[src/rtl/output_result_framer.sv]
// Wraps a payload stream into frames: MAGIC, info word, payload, checksum trailer.
// One registered output stage feeds the DMA side; payload passes through with one cycle of latency.
module output_result_framer #(
    parameter int unsigned     DW          = 16,
    parameter int unsigned     PAYLOAD_LEN = 512,
    parameter logic [DW-1:0]   MAGIC       = DW'(16'hA55A)
) (
    input  logic          clk,
    input  logic          rst,
    input  logic          enable,
    input  logic [2:0]    batch_id,
    input  logic [DW-1:0] s_axis_tdata,
    input  logic          s_axis_tvalid,
    output logic          s_axis_tready,
    input  logic          s_axis_tlast,
    output logic [DW-1:0] m_axis_tdata,
    output logic          m_axis_tvalid,
    input  logic          m_axis_tready,
    output logic          m_axis_tlast,
    output logic          frame_done,
    output logic          len_error,
    output logic          busy
);

    localparam int unsigned    CW    = $clog2(PAYLOAD_LEN + 1);
    localparam logic [CW-1:0]  LEN_C = CW'(PAYLOAD_LEN);

    typedef enum logic [2:0] {IDLE, HDR1, PAY, TRL, FIN} state_t;

    state_t        state_q, state_d;
    logic [7:0]    seq_q, seq_d;
    logic [2:0]    batch_q, batch_d;
    logic [CW-1:0] count_q, count_d;
    logic [DW-1:0] csum_q, csum_d;
    logic [DW-1:0] m_data_q, m_data_d;
    logic          m_valid_q, m_valid_d;
    logic          m_last_q, m_last_d;
    logic          frame_done_q, frame_done_d;
    logic          len_error_q, len_error_d;
    logic          s_ready_c;
    logic          stage_free_c;
    logic [CW-1:0] count_inc_c;
    logic          at_len_c;

    always_ff @(posedge clk) begin
        if (rst) begin
            state_q      <= IDLE;
            seq_q        <= '0;
            batch_q      <= '0;
            count_q      <= '0;
            csum_q       <= '0;
            m_data_q     <= '0;
            m_valid_q    <= 1'b0;
            m_last_q     <= 1'b0;
            frame_done_q <= 1'b0;
            len_error_q  <= 1'b0;
        end else begin
            state_q      <= state_d;
            seq_q        <= seq_d;
            batch_q      <= batch_d;
            count_q      <= count_d;
            csum_q       <= csum_d;
            m_data_q     <= m_data_d;
            m_valid_q    <= m_valid_d;
            m_last_q     <= m_last_d;
            frame_done_q <= frame_done_d;
            len_error_q  <= len_error_d;
        end
    end

    // Next-state and output-stage loading; the stage holds unless explicitly reloaded.
    always_comb begin
        state_d      = state_q;
        seq_d        = seq_q;
        batch_d      = batch_q;
        count_d      = count_q;
        csum_d       = csum_q;
        m_data_d     = m_data_q;
        m_valid_d    = m_valid_q;
        m_last_d     = m_last_q;
        frame_done_d = 1'b0;
        len_error_d  = len_error_q;
        s_ready_c    = 1'b0;
        stage_free_c = !m_valid_q || m_axis_tready;
        count_inc_c  = count_q + CW'(1);
        at_len_c     = (count_inc_c == LEN_C);

        if (m_valid_q && m_axis_tready) begin
            m_valid_d = 1'b0;
        end

        case (state_q)
            IDLE: begin
                if (enable && s_axis_tvalid) begin
                    m_data_d  = MAGIC;
                    m_valid_d = 1'b1;
                    m_last_d  = 1'b0;
                    batch_d   = batch_id;
                    count_d   = '0;
                    csum_d    = '0;
                    state_d   = HDR1;
                end
            end
            HDR1: begin
                if (stage_free_c) begin
                    m_data_d  = DW'({seq_q, 5'b0, batch_q});
                    m_valid_d = 1'b1;
                    state_d   = PAY;
                end
            end
            PAY: begin
                s_ready_c = stage_free_c;
                if (stage_free_c && s_axis_tvalid) begin
                    m_data_d  = s_axis_tdata;
                    m_valid_d = 1'b1;
                    m_last_d  = 1'b0;
                    count_d   = count_inc_c;
                    csum_d    = csum_q + s_axis_tdata;
                    if (s_axis_tlast || at_len_c) begin
                        state_d = TRL;
                    end
                    // Early tlast or missing tlast at the nominal length both count as mismatch.
                    if (s_axis_tlast != at_len_c) begin
                        len_error_d = 1'b1;
                    end
                end
            end
            TRL: begin
                if (stage_free_c) begin
                    m_data_d  = csum_q;
                    m_valid_d = 1'b1;
                    m_last_d  = 1'b1;
                    state_d   = FIN;
                end
            end
            FIN: begin
                if (m_valid_q && m_axis_tready) begin
                    m_last_d     = 1'b0;
                    frame_done_d = 1'b1;
                    seq_d        = seq_q + 8'd1;
                    state_d      = IDLE;
                end
            end
            default: state_d = IDLE;
        endcase
    end

    assign s_axis_tready = s_ready_c;
    assign m_axis_tdata  = m_data_q;
    assign m_axis_tvalid = m_valid_q;
    assign m_axis_tlast  = m_last_q;
    assign frame_done    = frame_done_q;
    assign len_error     = len_error_q;
    assign busy          = (state_q != IDLE);

endmodule

[config.mk]
export PLATFORM = asap7
export DESIGN_NAME = output_result_framer
export DESIGN_NICKNAME = d
export VERILOG_FILES = /design/src/rtl/output_result_framer.sv
export SDC_FILE = /design/constraint.sdc
export NUM_CORES = 1
export LEC_CHECK = 0
export BUFFER_PORTS_ARGS = -buffer_cell BUFx2_ASAP7_75t_R
export CORE_AREA = 1 1 19.6 12.4
export CORNER = WC
export CTS_CLUSTER_DIAMETER = 20
export DETAILED_ROUTE_END_ITERATION = 7
export DIE_AREA = 0 0 20.6 13.4
export PLACE_DENSITY = 0.54
export SYNTH_ARGS = -nofsm -noshare
export SYNTH_HDL_FRONTEND = slang
export SYNTH_SLANG_ARGS = --single-unit
[constraint.sdc]
# times in ps, capacitances in fF
create_clock -name clk -period 720 [get_ports clk]
set_clock_uncertainty 20 [all_clocks]
set_input_delay 180 -clock clk [delete_from_list [all_inputs] [get_ports clk]]
set_output_delay 180 -clock clk [all_outputs]
set_load 10 [all_outputs]
==> results of run 1 <==
==> cells in the mapped netlist <==
master,instances
INVx1,61
DFFHQNx1,60
NAND2x1,51
AO21x1,42
BUFx2,37
OA211x2,37
AND2x2,36
AND3x1,32
OR3x1,28
XNOR2x2,18
OA21x2,15
NOR2x1,14
OR2x2,12
OR4x1,11
AOI21x1,10
MAJx2,9
AOI211x1,8
OAI21x1,7
AO221x1,5
AO32x1,5
XOR2x2,5
AO22x1,4
NAND3x1,3
AND4x1,2
BUFx3,2
NOR3x1,2
AND2x4,1
AND5x1,1
AO211x2,1
FAx1,1
OA222x2,1
OA31x2,1
OAI22x1,1
==> critical path, cell delays in order, from the launching register on <==
cell and delay (ps):
DFFHQNx2 147, INVx1 88, AND3x1 78, BUFx2 70
==> kinds of logic (layout without fill, tap and decap cells) <==
kind of cell	count (synthesis)	count (layout)	synth area share (%)
buffers and inverters	100	131	9.06
XOR/XNOR	23	23	6.03
flip-flops	60	60	28.6
adder cells (fa/ha/maj)	10	10	2.27
AO/OA/AOI/OAI	137	137	25.4
AND/OR/NAND/NOR	193	193	28.7
==> metal layers <==
metal / routed length, um / track usage [%]
M7: 0 / 0
M6: 0 / 0
M5: 32 / 1.31
M4: 143 / 3.00
M3: 590 / 10.9
M2: 728 / 17.6
==> worst paths after layout <==
check,endpoint,slack [ps],cells after the start
max,s_axis_tready,42,3
min,m_axis_tdata[6],65,1
max reg2reg,m_axis_tdata[8],99,7
min reg2reg,m_axis_tdata[6],65,1
==> power groups by stage <==
stage               Sequential [mW]  Combinational [mW]  Clock (mW)
finish                        0.110               0.181      0.0764
global route                  0.111               0.190      0.0806
CTS                           0.110               0.182      0.0776
detailed placement            0.114               0.181           0
global placement              0.114               0.181           0
floorplan                     0.110               0.161           0
==> state kept, by name, summed over array words and instances (netlist names), 3 cells and up <==
register,flops
csum_q,16
m_axis_tdata,16
count_q,10
seq_q,8
batch_q,3
state_q,3
==> area by class of cell <==
| cell class | instances | area [um2] |
|---|---|---|
| fill | 943 | 138 |
| multi-input combinational | 363 | 38.1 |
| sequential | 60 | 17.5 |
| timing repair buffer | 54 | 3.94 |
| inverter | 61 | 2.68 |
| tap | 82 | 2.39 |
| clock buffer | 14 | 2.08 |
| clock inverter | 2 | 0.204 |
==> layout by cell type (no fill, tap or decap), types with 2 or more instances in the layout <==
cell type,n
OAI21x1,7
AOI211x1,8
AO32x1,5
NAND3x1,3
AO22x1,4
AO21x1,42
AO221x1,5
NOR2x1,14
AND2x2,36
INVx1,60
NOR3x1,2
NAND2x1,51
AND3x1,32
BUFx2,54
BUFx10,3
INVx5,2
OA211x2,37
OR2x2,12
OR4x1,11
AND4x1,2
XOR2x2,5
OR3x1,28
AOI21x1,10
DFFHQNx1,59
BUFx4,9
MAJx2,9
XNOR2x2,18
OA21x2,15
==> results summary, run 1 <==
The via-per-instance ratio is 7.37. For this design the ratio of total power to cell area is 5500 mW/mm2. In this run the critical register-to-register path is launched from state_q[1]. The global routing usage summed across all routing layers came out at between 6 and 7%. The post-synthesis cell area came out at 61.1 um2. Across the run, the number of max-cap violations was 0. The endpoint kind of the worst setup timing path is a primary output. The final worst hold slack came out at 65.5 ps. The synthesized design contains 60 register bits. The area after detailed placement came out at 64.6 um2. The average footprint of a synthesized cell is 0.117 um2.

The height of the die came out at 13.4 um. The post-detailed-route count of antenna-violating nets is 0. The class of the tightest hold or removal check is register to register. The category of the most critical setup path is register to primary output.

The first-pass GRT wire length came out at 2.31 mm. The final number of max-transition violations was 0. The share of the core filled with cells in the final layout came out at 32.6%. The switching power share of the total came out at 41.3%. The count of distinct cell types in the synthesized netlist came out at 33.

The final period utilization came out at a little over nine tenths. The count of endpoints failing setup in the final report came out at 0. The number of global-route vias before repair came to 4,262. The critical path launch point type is a register. The sequential fraction of design power is roughly 30%.

Tracing the worst setup path back leads to its startpoint at state_q[1]. The CTS sink count is 60. The core region is approximately 210 um2. Summing internal, switching and leakage power gives 0.368 mW.

The proportion of synthesized chip area in sequential cells is between 20% and 30%. The slew of the pin with the lowest slew margin came out at 232 ps. The number of placed instances with taps included came out at 620. Buffers inserted to repair hold after CTS numbered 0.

The area share of the largest cell type after synthesis came out at 28.6%. The power share of the combinational group came out at 49.2%. The number of cells upsized or downsized after cts came out at 0.

The number of I/O port buffers came out at 46. The run finished with clean final reports. The total nets after synthesis came out at 549.

Synthesis handed over a netlist of 523 instances. The largest voltage drop on the vdd net is 1.46 mV. For this run, the number of Yosys warnings is 1. At the worst endpoint, the arrival time is 478 ps.

The buffer depth of the longest clock path is 2. The pin count of the biggest net entering global routing came out at 41. The minimum clock period after layout is 678 ps. The most area-hungry cell type in the Yosys netlist is DFFHQNx1. Dividing the detail-routed wire length by the instance count gives 2.35 um. The floorplan step set the die width to roughly 21 um. The number of DRC violations after detailed routing came out at 0.

For this run the aggregate overflow at the end of global routing stands at 0. The non-filler instance count after layout is 636. The total non-filler cell area in the finished layout is 66.9 um2.

The worst max-slew margin expressed relative to the limit came out at ~27%. In this run the number of H-tree levels came out at 3. Setup slack closes at approximately 42 ps. The highest clock rate is ~1500 MHz.

The overall die area is 276 um2. The sum of negative setup slack is 0 ps. The first TritonRoute pass finished after 4 iterations. TritonCTS built the clock tree.

After clock tree synthesis, the clock-pin slew on the worst setup and hold paths is roughly 35 ps. Clock tree synthesis selected as its root buffer the cell BUFx4. The clock latency on the worst-skew pair is slightly above 90 ps. The cell row count came out at 41. The internal power of the cells totals 0.215 mW. The weighted congestion reported at the end of routability-driven placement is a little under 0.6. The buffers inserted during post-CTS setup optimization is 0. The largest fanout on the critical path is 15. The number of endpoints with negative hold slack in the final report is 0. The number of clock buffers added by TritonCTS is 9. The initial DRC count came out at 156. The total leakage power is roughly 840 nW. The worst slack at placement is 41.9 ps. The total net switching power came out at between 0.15 and 0.2 mW. The number of diodes added for antenna fixing came out at 0. In this run the most critical hold path is launched from m_axis_tdata[6]. The routed layout has 4,689 vias. Setup repair after global routing left no endpoint under its margin.

Yosys attributes the largest share of cell area to DFFHQNx1 (29%), NAND2x1 (7.3%), OA211x2 (7.1%), AO21x1 (6.0%), AND2x2 (5.2%). For this run, the post-layout net count is 575. The HPWL after detailed placement is 1.10 mm. The required time of the critical path is 520 ps. The share of final-layout standard cells stronger than drive strength 1 came out at 37.5%. For this design the top-level I/O count stands at 47.

Once the floorplan was initialized, standard cells occupied 29.8% of the core. Wires add up to 1.50 mm. In this run, the clock network consumes about a fifth of the power.

The layout-stage area growth over the synthesis result is 9.44%.
Power figures use the tool's default switching activity.
==> run 2, diff against run 1 <==
--- a/config.mk
+++ b/config.mk
@@ -6,12 +6,13 @@
 export NUM_CORES = 1
 export LEC_CHECK = 0
 export BUFFER_PORTS_ARGS = -buffer_cell BUFx2_ASAP7_75t_R
-export CORE_AREA = 1 1 19.6 12.4
+export CORE_AREA = 1 1 15.4 9.9
 export CORNER = WC
+export CTS_BUF_LIST = BUFx8_ASAP7_75t_R
 export CTS_CLUSTER_DIAMETER = 20
 export DETAILED_ROUTE_END_ITERATION = 7
-export DIE_AREA = 0 0 20.6 13.4
-export PLACE_DENSITY = 0.54
+export DIE_AREA = 0 0 16.4 10.9
+export PLACE_DENSITY = 0.76
 export SYNTH_ARGS = -nofsm -noshare
 export SYNTH_HDL_FRONTEND = slang
 export SYNTH_SLANG_ARGS = --single-unit
==> constraint.sdc (replaced) <==
# times in ps, capacitances in fF
create_clock -name clk -period 660 [get_ports clk]
set_clock_uncertainty 20 [all_clocks]
set_input_delay 165 -clock clk [delete_from_list [all_inputs] [get_ports clk]]
set_output_delay 165 -clock clk [all_outputs]
set_load 10 [all_outputs]
==> run 2 against run 1 <==
  * Global-route usage up 2.6 points
  * First-iteration DRC count up 13%
  * Clock-buffer cell count down 2
==> results summary, run 2 (same netlist as run 1, synthesis figures left out) <==
The clock-pin slew on the worst setup and hold paths came out at 21 ps (-14 ps). The area taken by flip-flops and latches is 17.5 um2 (unchanged). The total CTS buffers was 9 (unchanged). The sum of internal, switching and leakage power is 0.402 mW (+9.1%). The worst path arrival time came out at 412 ps (-66 ps).

The critical path in this run is classified as register to primary output. Counting I/O delays and the setup requirement, the final critical path takes 597 ps. The worst setup path is captured at a primary output. The routed wire length per instance came out at 2.15 um (-8.6%). The number of placed instances with taps included is 608 (-1.9%). The largest voltage drop on the vdd net is 1.62 mV (+11%). The number of endpoints with negative hold slack in the final report came to 0 (unchanged). The power per cell area was 6010 mW/mm2 (+9.2%). The power share of the combinational group is 50.2% (+1.0 points). TritonCTS built the clock tree. The number of I/O port buffers came out at 46 (unchanged). The buffer depth of the longest clock path was 2 (unchanged).

The required time of the critical path is 475 ps (-45 ps). In this run the clock root is driven by a BUFx8. The number of DRC violations after detailed routing is 0 (unchanged).

The final number of max-transition violations came out at 0 (unchanged). The worst hold path begins at m_axis_tdata[3]. The weighted congestion reported at the end of routability-driven placement came out at 0.590 (+0.87%). The floorplan die width was 16.4 um (-20%). The height of the die came out at 10.9 um (-19%). The global routing usage summed across all routing layers is 9.33% (+2.6 points). The number of cells upsized or downsized after cts is 0 (unchanged). The final worst hold slack was 66.0 ps (+0.535 ps). The initial DRC count came out at 177 (+13%). The number of diodes added for antenna fixing is 0 (unchanged).

The HPWL reported at the end of detailed placement is 986 um (-10%). The highest layer touched by signal routing is M5. The final net count came out at 581 (+1.0%).

The reg-to-reg setup timing slack is 83 ps (-15 ps). The number of cell instances on the worst register-to-register path is 11 (+4). The area after detailed placement came out at 64.6 um2 (-0.11%). The flow ran to the end, and the final reports show no timing, DRC or antenna violations. The number of global-route vias before repair came out at 4,361 (+2.3%). The library cell used most frequently in the layout, excluding fill and tap cells, is INVx1. The slew of the pin with the lowest slew margin is 193 ps (-39.4 ps). The total congestion overflow after global routing is 0 (unchanged). The overall die area is 179 um2 (-35%). The post-layout worst setup margin came to 63.0 ps (+21.4 ps). The first-pass GRT wire length came to 2.13 mm (-7.6%). The placeable core region came out at 124 um2 (-39%). The number of max-cap violations came out at 0 (unchanged). The sequential fraction of design power is 29.1% (-0.9 points).

The filler cell count is 663 (-30%). The clock latency on the worst-skew pair came out at 76 ps (-17 ps). The CTS sink count came out at 60 (unchanged). The total net switching power is 0.164 mW (+7.7%). Leaving out fill and tap cells, the most frequent cells in the layout are INVx1 (60), DFFHQNx1 (59), BUFx2 (59), NAND2x1 (51), AO21x1 (42). The CTS H-tree depth is 3 (unchanged).

The critical path launch point type is a register. The number of top-level pins is 47 (unchanged). The number of vias after detailed routing came to 4,798 (+2.3%). The share of the core filled with cells in the final layout came out at 53.9% (+21 points). The cell internal power dissipation came out at 0.237 mW (+10%). The cell depth of the worst hold path is 1 (unchanged).

The worst register-to-register path begins at csum_q[0]. The tightest min-delay check is of the register to register type. The sum of M3 wire segment lengths after detailed routing came out at 576 um (-2.4%). Setup repair after global routing left no endpoint under its margin.

The total non-filler cell area in the finished layout came out at 66.9 um2 (about the same). The worst hold path endpoint is m_axis_tdata[3]. The worst max-slew margin expressed relative to the limit came out at 39.8% (+12 points). The count of endpoints failing setup in the final report is 0 (unchanged).

Dividing the final minimum period by the clock period gives 90.5%. The M4 layer wire length in the routed design is 183 um (+28%). For this run, the top clock speed supported by timing is 1680 MHz. The pin count of the biggest net entering global routing is 31 (-24%). The first-pass detailed-route iteration total is 4 (unchanged). The buffers inserted during post-CTS setup optimization is 0 (unchanged). The combined area of the multi-input logic cells is 38.1 um2 (unchanged). The post-route M2 wirelength is 553 um (-24%).

The sum of negative setup slack is 0 ps (unchanged). The total leakage power is 848 nW (+0.97%). The terminus of the critical flop-to-flop path is csum_q[10].

The cell row count is 32 (-22%). The worst slack at placement came out at 7.90 ps (-34.0 ps). The non-filler instance count after layout is 623 (-2.0%).

The cts-stage hold buffer count came out at 0 (unchanged). The clock network fraction of total power was 20.7% (about the same). The via-per-instance ratio is 7.70 (+4.5%). The layout-stage area growth over the synthesis result came out at 9.42% (about the same). The post-detailed-route count of antenna-violating nets is 0 (unchanged). The routed wire length came to 1.34 mm (-10%). The share of final-layout standard cells stronger than drive strength 1 is 38.1% (+0.56 points).

The effective utilization at floorplan came out at 49.3% (+19 points). The largest fanout on the critical path came to 14 (-1). The switching power share of the total came out at 40.8% (-0.53 points).
[run 2: worst max-delay path by stage]
stage / from / end / slack (ps) / cells after the start
global placement: s_axis_tdata[0] / csum_q[10] / 15 / 11
floorplan: s_axis_tdata[0] / csum_q[10] / 37 / 10
finish: state_q[0] / s_axis_tready / 63 / 4
global route: state_q[0] / s_axis_tready / 52 / 4
CTS: state_q[0] / s_axis_tready / 61 / 4
detailed placement: s_axis_tdata[0] / csum_q[10] / 8 / 11
[run 2: layout make-up]
| cell class | count | area share [%] |
|---|---|---|
| Clock buffer | 12 | 3.14 |
| Clock inverter | 3 | 0.370 |
| Inverter | 61 | 4.01 |
| Multi-Input combinational cell | 363 | 57.0 |
| Sequential cell | 60 | 26.2 |
| Tap cell | 64 | 2.79 |
| Timing Repair Buffer | 60 | 6.56 |
[run 2: routing by layer]
layer | up-vias | GRT usage, %
M1 | 1848 | -
M2 | 2548 | 24.3
M3 | 367 | 16.2
M4 | 35 | 3.14
M5 | 0 | 2.04
M6 | 0 | 0
M7 | - | 0
[run 2: worst max-delay path: stages (launching register included)]
cell and delay [ps]:
DFFHQNx1 83, BUFx2 65, AND2x2 58, AND3x1 60, BUFx2 69
[run 2: power by group through the flow]
stage               logic (mW)  clock network [mW]  registers [mW]
global placement         0.199                   0           0.120
finish                   0.202              0.0833           0.117
floorplan                0.176                   0           0.119
CTS                      0.201              0.0839           0.117
global route             0.209              0.0869           0.118
detailed placement       0.200                   0           0.120
==> run 3, diff against run 2 <==
--- a/config.mk
+++ b/config.mk
@@ -6,13 +6,15 @@
 export NUM_CORES = 1
 export LEC_CHECK = 0
 export BUFFER_PORTS_ARGS = -buffer_cell BUFx2_ASAP7_75t_R
-export CORE_AREA = 1 1 15.4 9.9
+export CELL_PAD_IN_SITES_DETAIL_PLACEMENT = 0
+export CELL_PAD_IN_SITES_GLOBAL_PLACEMENT = 1
+export CORE_AREA = 1 1 15.7 10.1
 export CORNER = WC
 export CTS_BUF_LIST = BUFx8_ASAP7_75t_R
 export CTS_CLUSTER_DIAMETER = 20
 export DETAILED_ROUTE_END_ITERATION = 7
-export DIE_AREA = 0 0 16.4 10.9
-export PLACE_DENSITY = 0.76
+export DIE_AREA = 0 0 16.7 11.1
+export PLACE_DENSITY = 0.89
 export SYNTH_ARGS = -nofsm -noshare
 export SYNTH_HDL_FRONTEND = slang
 export SYNTH_SLANG_ARGS = --single-unit
==> run 3 against run 2 <==
  * Clock-buffer cell count shrank 3
  * Flip-flop and latch count is the same
  * Worst hold slack improved by 1.0 ps
  * Clock power shrank 14%
  * Critical path depth did not move
  * Non-clock buffer count fell by 1
  * Sequential share of layout area up 0.14 points
  * Global-route usage is 0.42 points lower
  * First-iteration DRC count down 31%
  * Via count down 0.58%
  * Routed wire length increased by 0.52%
  * Setup slack got worse by 11 ps
==> results summary, run 3 (same netlist as run 1, synthesis figures left out) <==
The most frequent standard cell in the layout excluding fill and tap cells is INVx1. The slew of the pin with the lowest slew margin is 188 ps (-4.97 ps). The required time of the critical path is 475 ps (about the same). The largest fanout on the critical path is 17 (+3). The cell that appears most often on the critical path is BUFx2.

The number of vias after detailed routing was 4,770 (-0.58%). The number of global-route vias before repair was 4,269 (-2.1%). The cell row count is 33 (+3.1%). The global routing usage summed across all routing layers came out at 8.91% (-0.42 points).

The number of top-level pins came out at 47 (unchanged). The longest individual stage delay on the worst path came out at 82 ps (-2 ps). The hold path startpoint is m_axis_tdata[6]. The count of endpoints failing setup in the final report is 0 (unchanged). The minimum clock period after layout is 608 ps (+11.0 ps). The cts-stage hold buffer count was 0 (unchanged). The number of DRC violations after detailed routing came out at 0 (unchanged).

The buffers inserted during post-CTS setup optimization came to 0 (unchanged). The total congestion overflow after global routing is 0 (unchanged). The final number of max-transition violations is 0 (unchanged). The worst register-to-register path ends at m_axis_tdata[10]. The worst register-to-register path begins at state_q[1].

The filler cell count is 706 (+6.5%). Walking the worst path, the cells encountered are BUFx2, AND2x2, AND3x1, BUFx2. The post-detailed-route count of antenna-violating nets came out at 0 (unchanged). The share of final-layout standard cells stronger than drive strength 1 is 37.7% (-0.36 points). The via-per-instance ratio is 7.63 (-0.90%). The number of buffers and inverters on the critical path came out at 2 (unchanged). The total CTS buffers is 9 (unchanged).

The highest clock rate came out at 1640 MHz (-1.8%). The number of cell instances on the worst register-to-register path came out at 8 (-3). The number of max-cap violations came to 0 (unchanged). The buffer depth of the longest clock path came out at 2 (unchanged).

Clock tree synthesis selected as its root buffer the cell BUFx8. The M4 track utilization from global routing was 2.89% (-0.25 points). The weighted congestion reported at the end of routability-driven placement was 0.593 (+0.46%).

The CTS H-tree depth is 3 (unchanged). The routed wire length per instance was 2.15 um (+0.20%). The critical path's top delay family is buffers and inverters. The layout-stage area growth over the synthesis result came out at 8.82%. The final net count came to 580 (-0.17%). For hold timing, the worst endpoint is m_axis_tdata[6]. The first-pass GRT wire length came out at 2.11 mm (-1.3%).

The effective utilization at floorplan is 46.9% (-2.4 points). The overall die area is 185 um2 (+3.7%). The category of the most critical setup path is register to primary output. The reg-to-reg setup timing slack is 74 ps (-9 ps). The sum of internal, switching and leakage power is 0.390 mW (-3.0%).

The first-pass detailed-route iteration total came out at 3 (-1). The number of diodes added for antenna fixing came out at 0 (unchanged). The HPWL reported at the end of detailed placement was 1.00 mm (+1.6%). The flow ran to the end, and the final reports show no timing, DRC or antenna violations. The number of I/O port buffers came out at 46 (unchanged).

The global-route M3 utilization is 15.9% (-0.36 points). Setup repair after global routing left no endpoint under its margin. The largest voltage drop on the vdd net is 1.67 mV (+3.0%). The initial DRC count was 122 (-31%). The placeable core region came out at 130 um2 (+5.1%). The routed wire length was 1.35 mm (+0.52%). The number of endpoints with negative hold slack in the final report came to 0 (unchanged).

The total leakage power came to 838 nW (-1.1%). The floorplan die width is 16.7 um (+1.8%). The global-route M2 utilization is 23.1% (-1.2 points). In the layout the commonest cells are INVx1 (62), DFFHQNx1 (59), BUFx2 (58), NAND2x1 (51), AO21x1 (42). The cell depth of the worst hold path came to 1 (unchanged). The worst setup path is launched from a register. The final period utilization is 92.1% (+1.7 points).

The sum of negative setup slack came out at 0 ps (unchanged). The pin count of the biggest net entering global routing is 31 (unchanged). The number of cells upsized or downsized after cts came out at 0 (unchanged). The worst path arrival time came out at 423 ps (+11 ps). The clock-pin slew on the worst setup and hold paths is 22 ps (about the same). For this design, the slowest cell found on the critical path is DFFHQNx1. The class of the tightest hold or removal check is register to register. The worst setup path is captured at a primary output. The CTS tree is built. The height of the die is 11.1 um (+1.8%). The clock latency on the worst-skew pair is 76 ps (about the same). The worst max-slew margin expressed relative to the limit is 41.3% (+1.6 points). The CTS sink count came out at 60 (unchanged). The power per cell area came out at 5850 mW/mm2 (-2.5%). The global routing stage identified its most utilized layer as M2.
-- run 3: cell types whose count changed in the layout (fill, tap and decap cells not counted) --
cell / change
BUFx2: -1
BUFx8: -3
INVx1: +2
INVx2: +3
INVx3: -1
INVx4: +1
INVx5: -1
-- run 3: cell type report --
| class | instances | area [um2] | share of cell area (%) |
|---|---|---|---|
| clock inverters | 7 | 0.423 | 0.635 |
| multi-input cells | 363 | 38.1 | 57.3 |
| well taps | 66 | 1.92 | 2.89 |
| clock buffers | 9 | 1.57 | 2.37 |
| flip-flops and latches | 60 | 17.5 | 26.3 |
| repair buffers | 59 | 4.32 | 6.49 |
| inverters | 61 | 2.68 | 4.03 |
-- run 3: how the worst max path moves through the flow --
| stage | startpoint | to | slack [ps] | cells after the start |
|---|---|---|---|---|
| floorplan | s_axis_tdata[0] | csum_q[10] | 37 | 10 |
| global route | state_q[2] | s_axis_tready | 38 | 4 |
| finish | state_q[2] | s_axis_tready | 52 | 4 |
| detailed placement | s_axis_tdata[0] | csum_q[10] | 9 | 11 |
| CTS | state_q[2] | s_axis_tready | 53 | 4 |
| global placement | s_axis_tdata[0] | csum_q[10] | 14 | 11 |
-- run 3: stage by stage --
stage                     worst slack [ps]  std cells  cell area, um2  util [%]  hold slack, ps
after floorplan                       37.5        523            61.1         -            62.5
after global placement                13.8        609            64.5      49.5            65.4
after detailed placement              9.01        609            64.5      49.5            65.8
after CTS                             53.3        625            66.5      51.0            67.4
after global routing                  37.8        625            66.5      51.0            71.1
final                                 52.0        625            66.5      51.0            67.0
-- run 3: routing by layer --
layer | wire length (um) | vias up
M1 | - | 1847
M2 | 585 | 2593
M3 | 577 | 293
M4 | 160 | 37
M5 | 23 | 0
M6 | 0 | 0
M7 | 0 | -
-- run 3: where the power goes --
| part | switching (mW) | internal, mW |
|---|---|---|
| Combinational | 0.122 | 0.0779 |
| Clock | 0.0333 | 0.0385 |
| Sequential | 0.00761 | 0.109 |
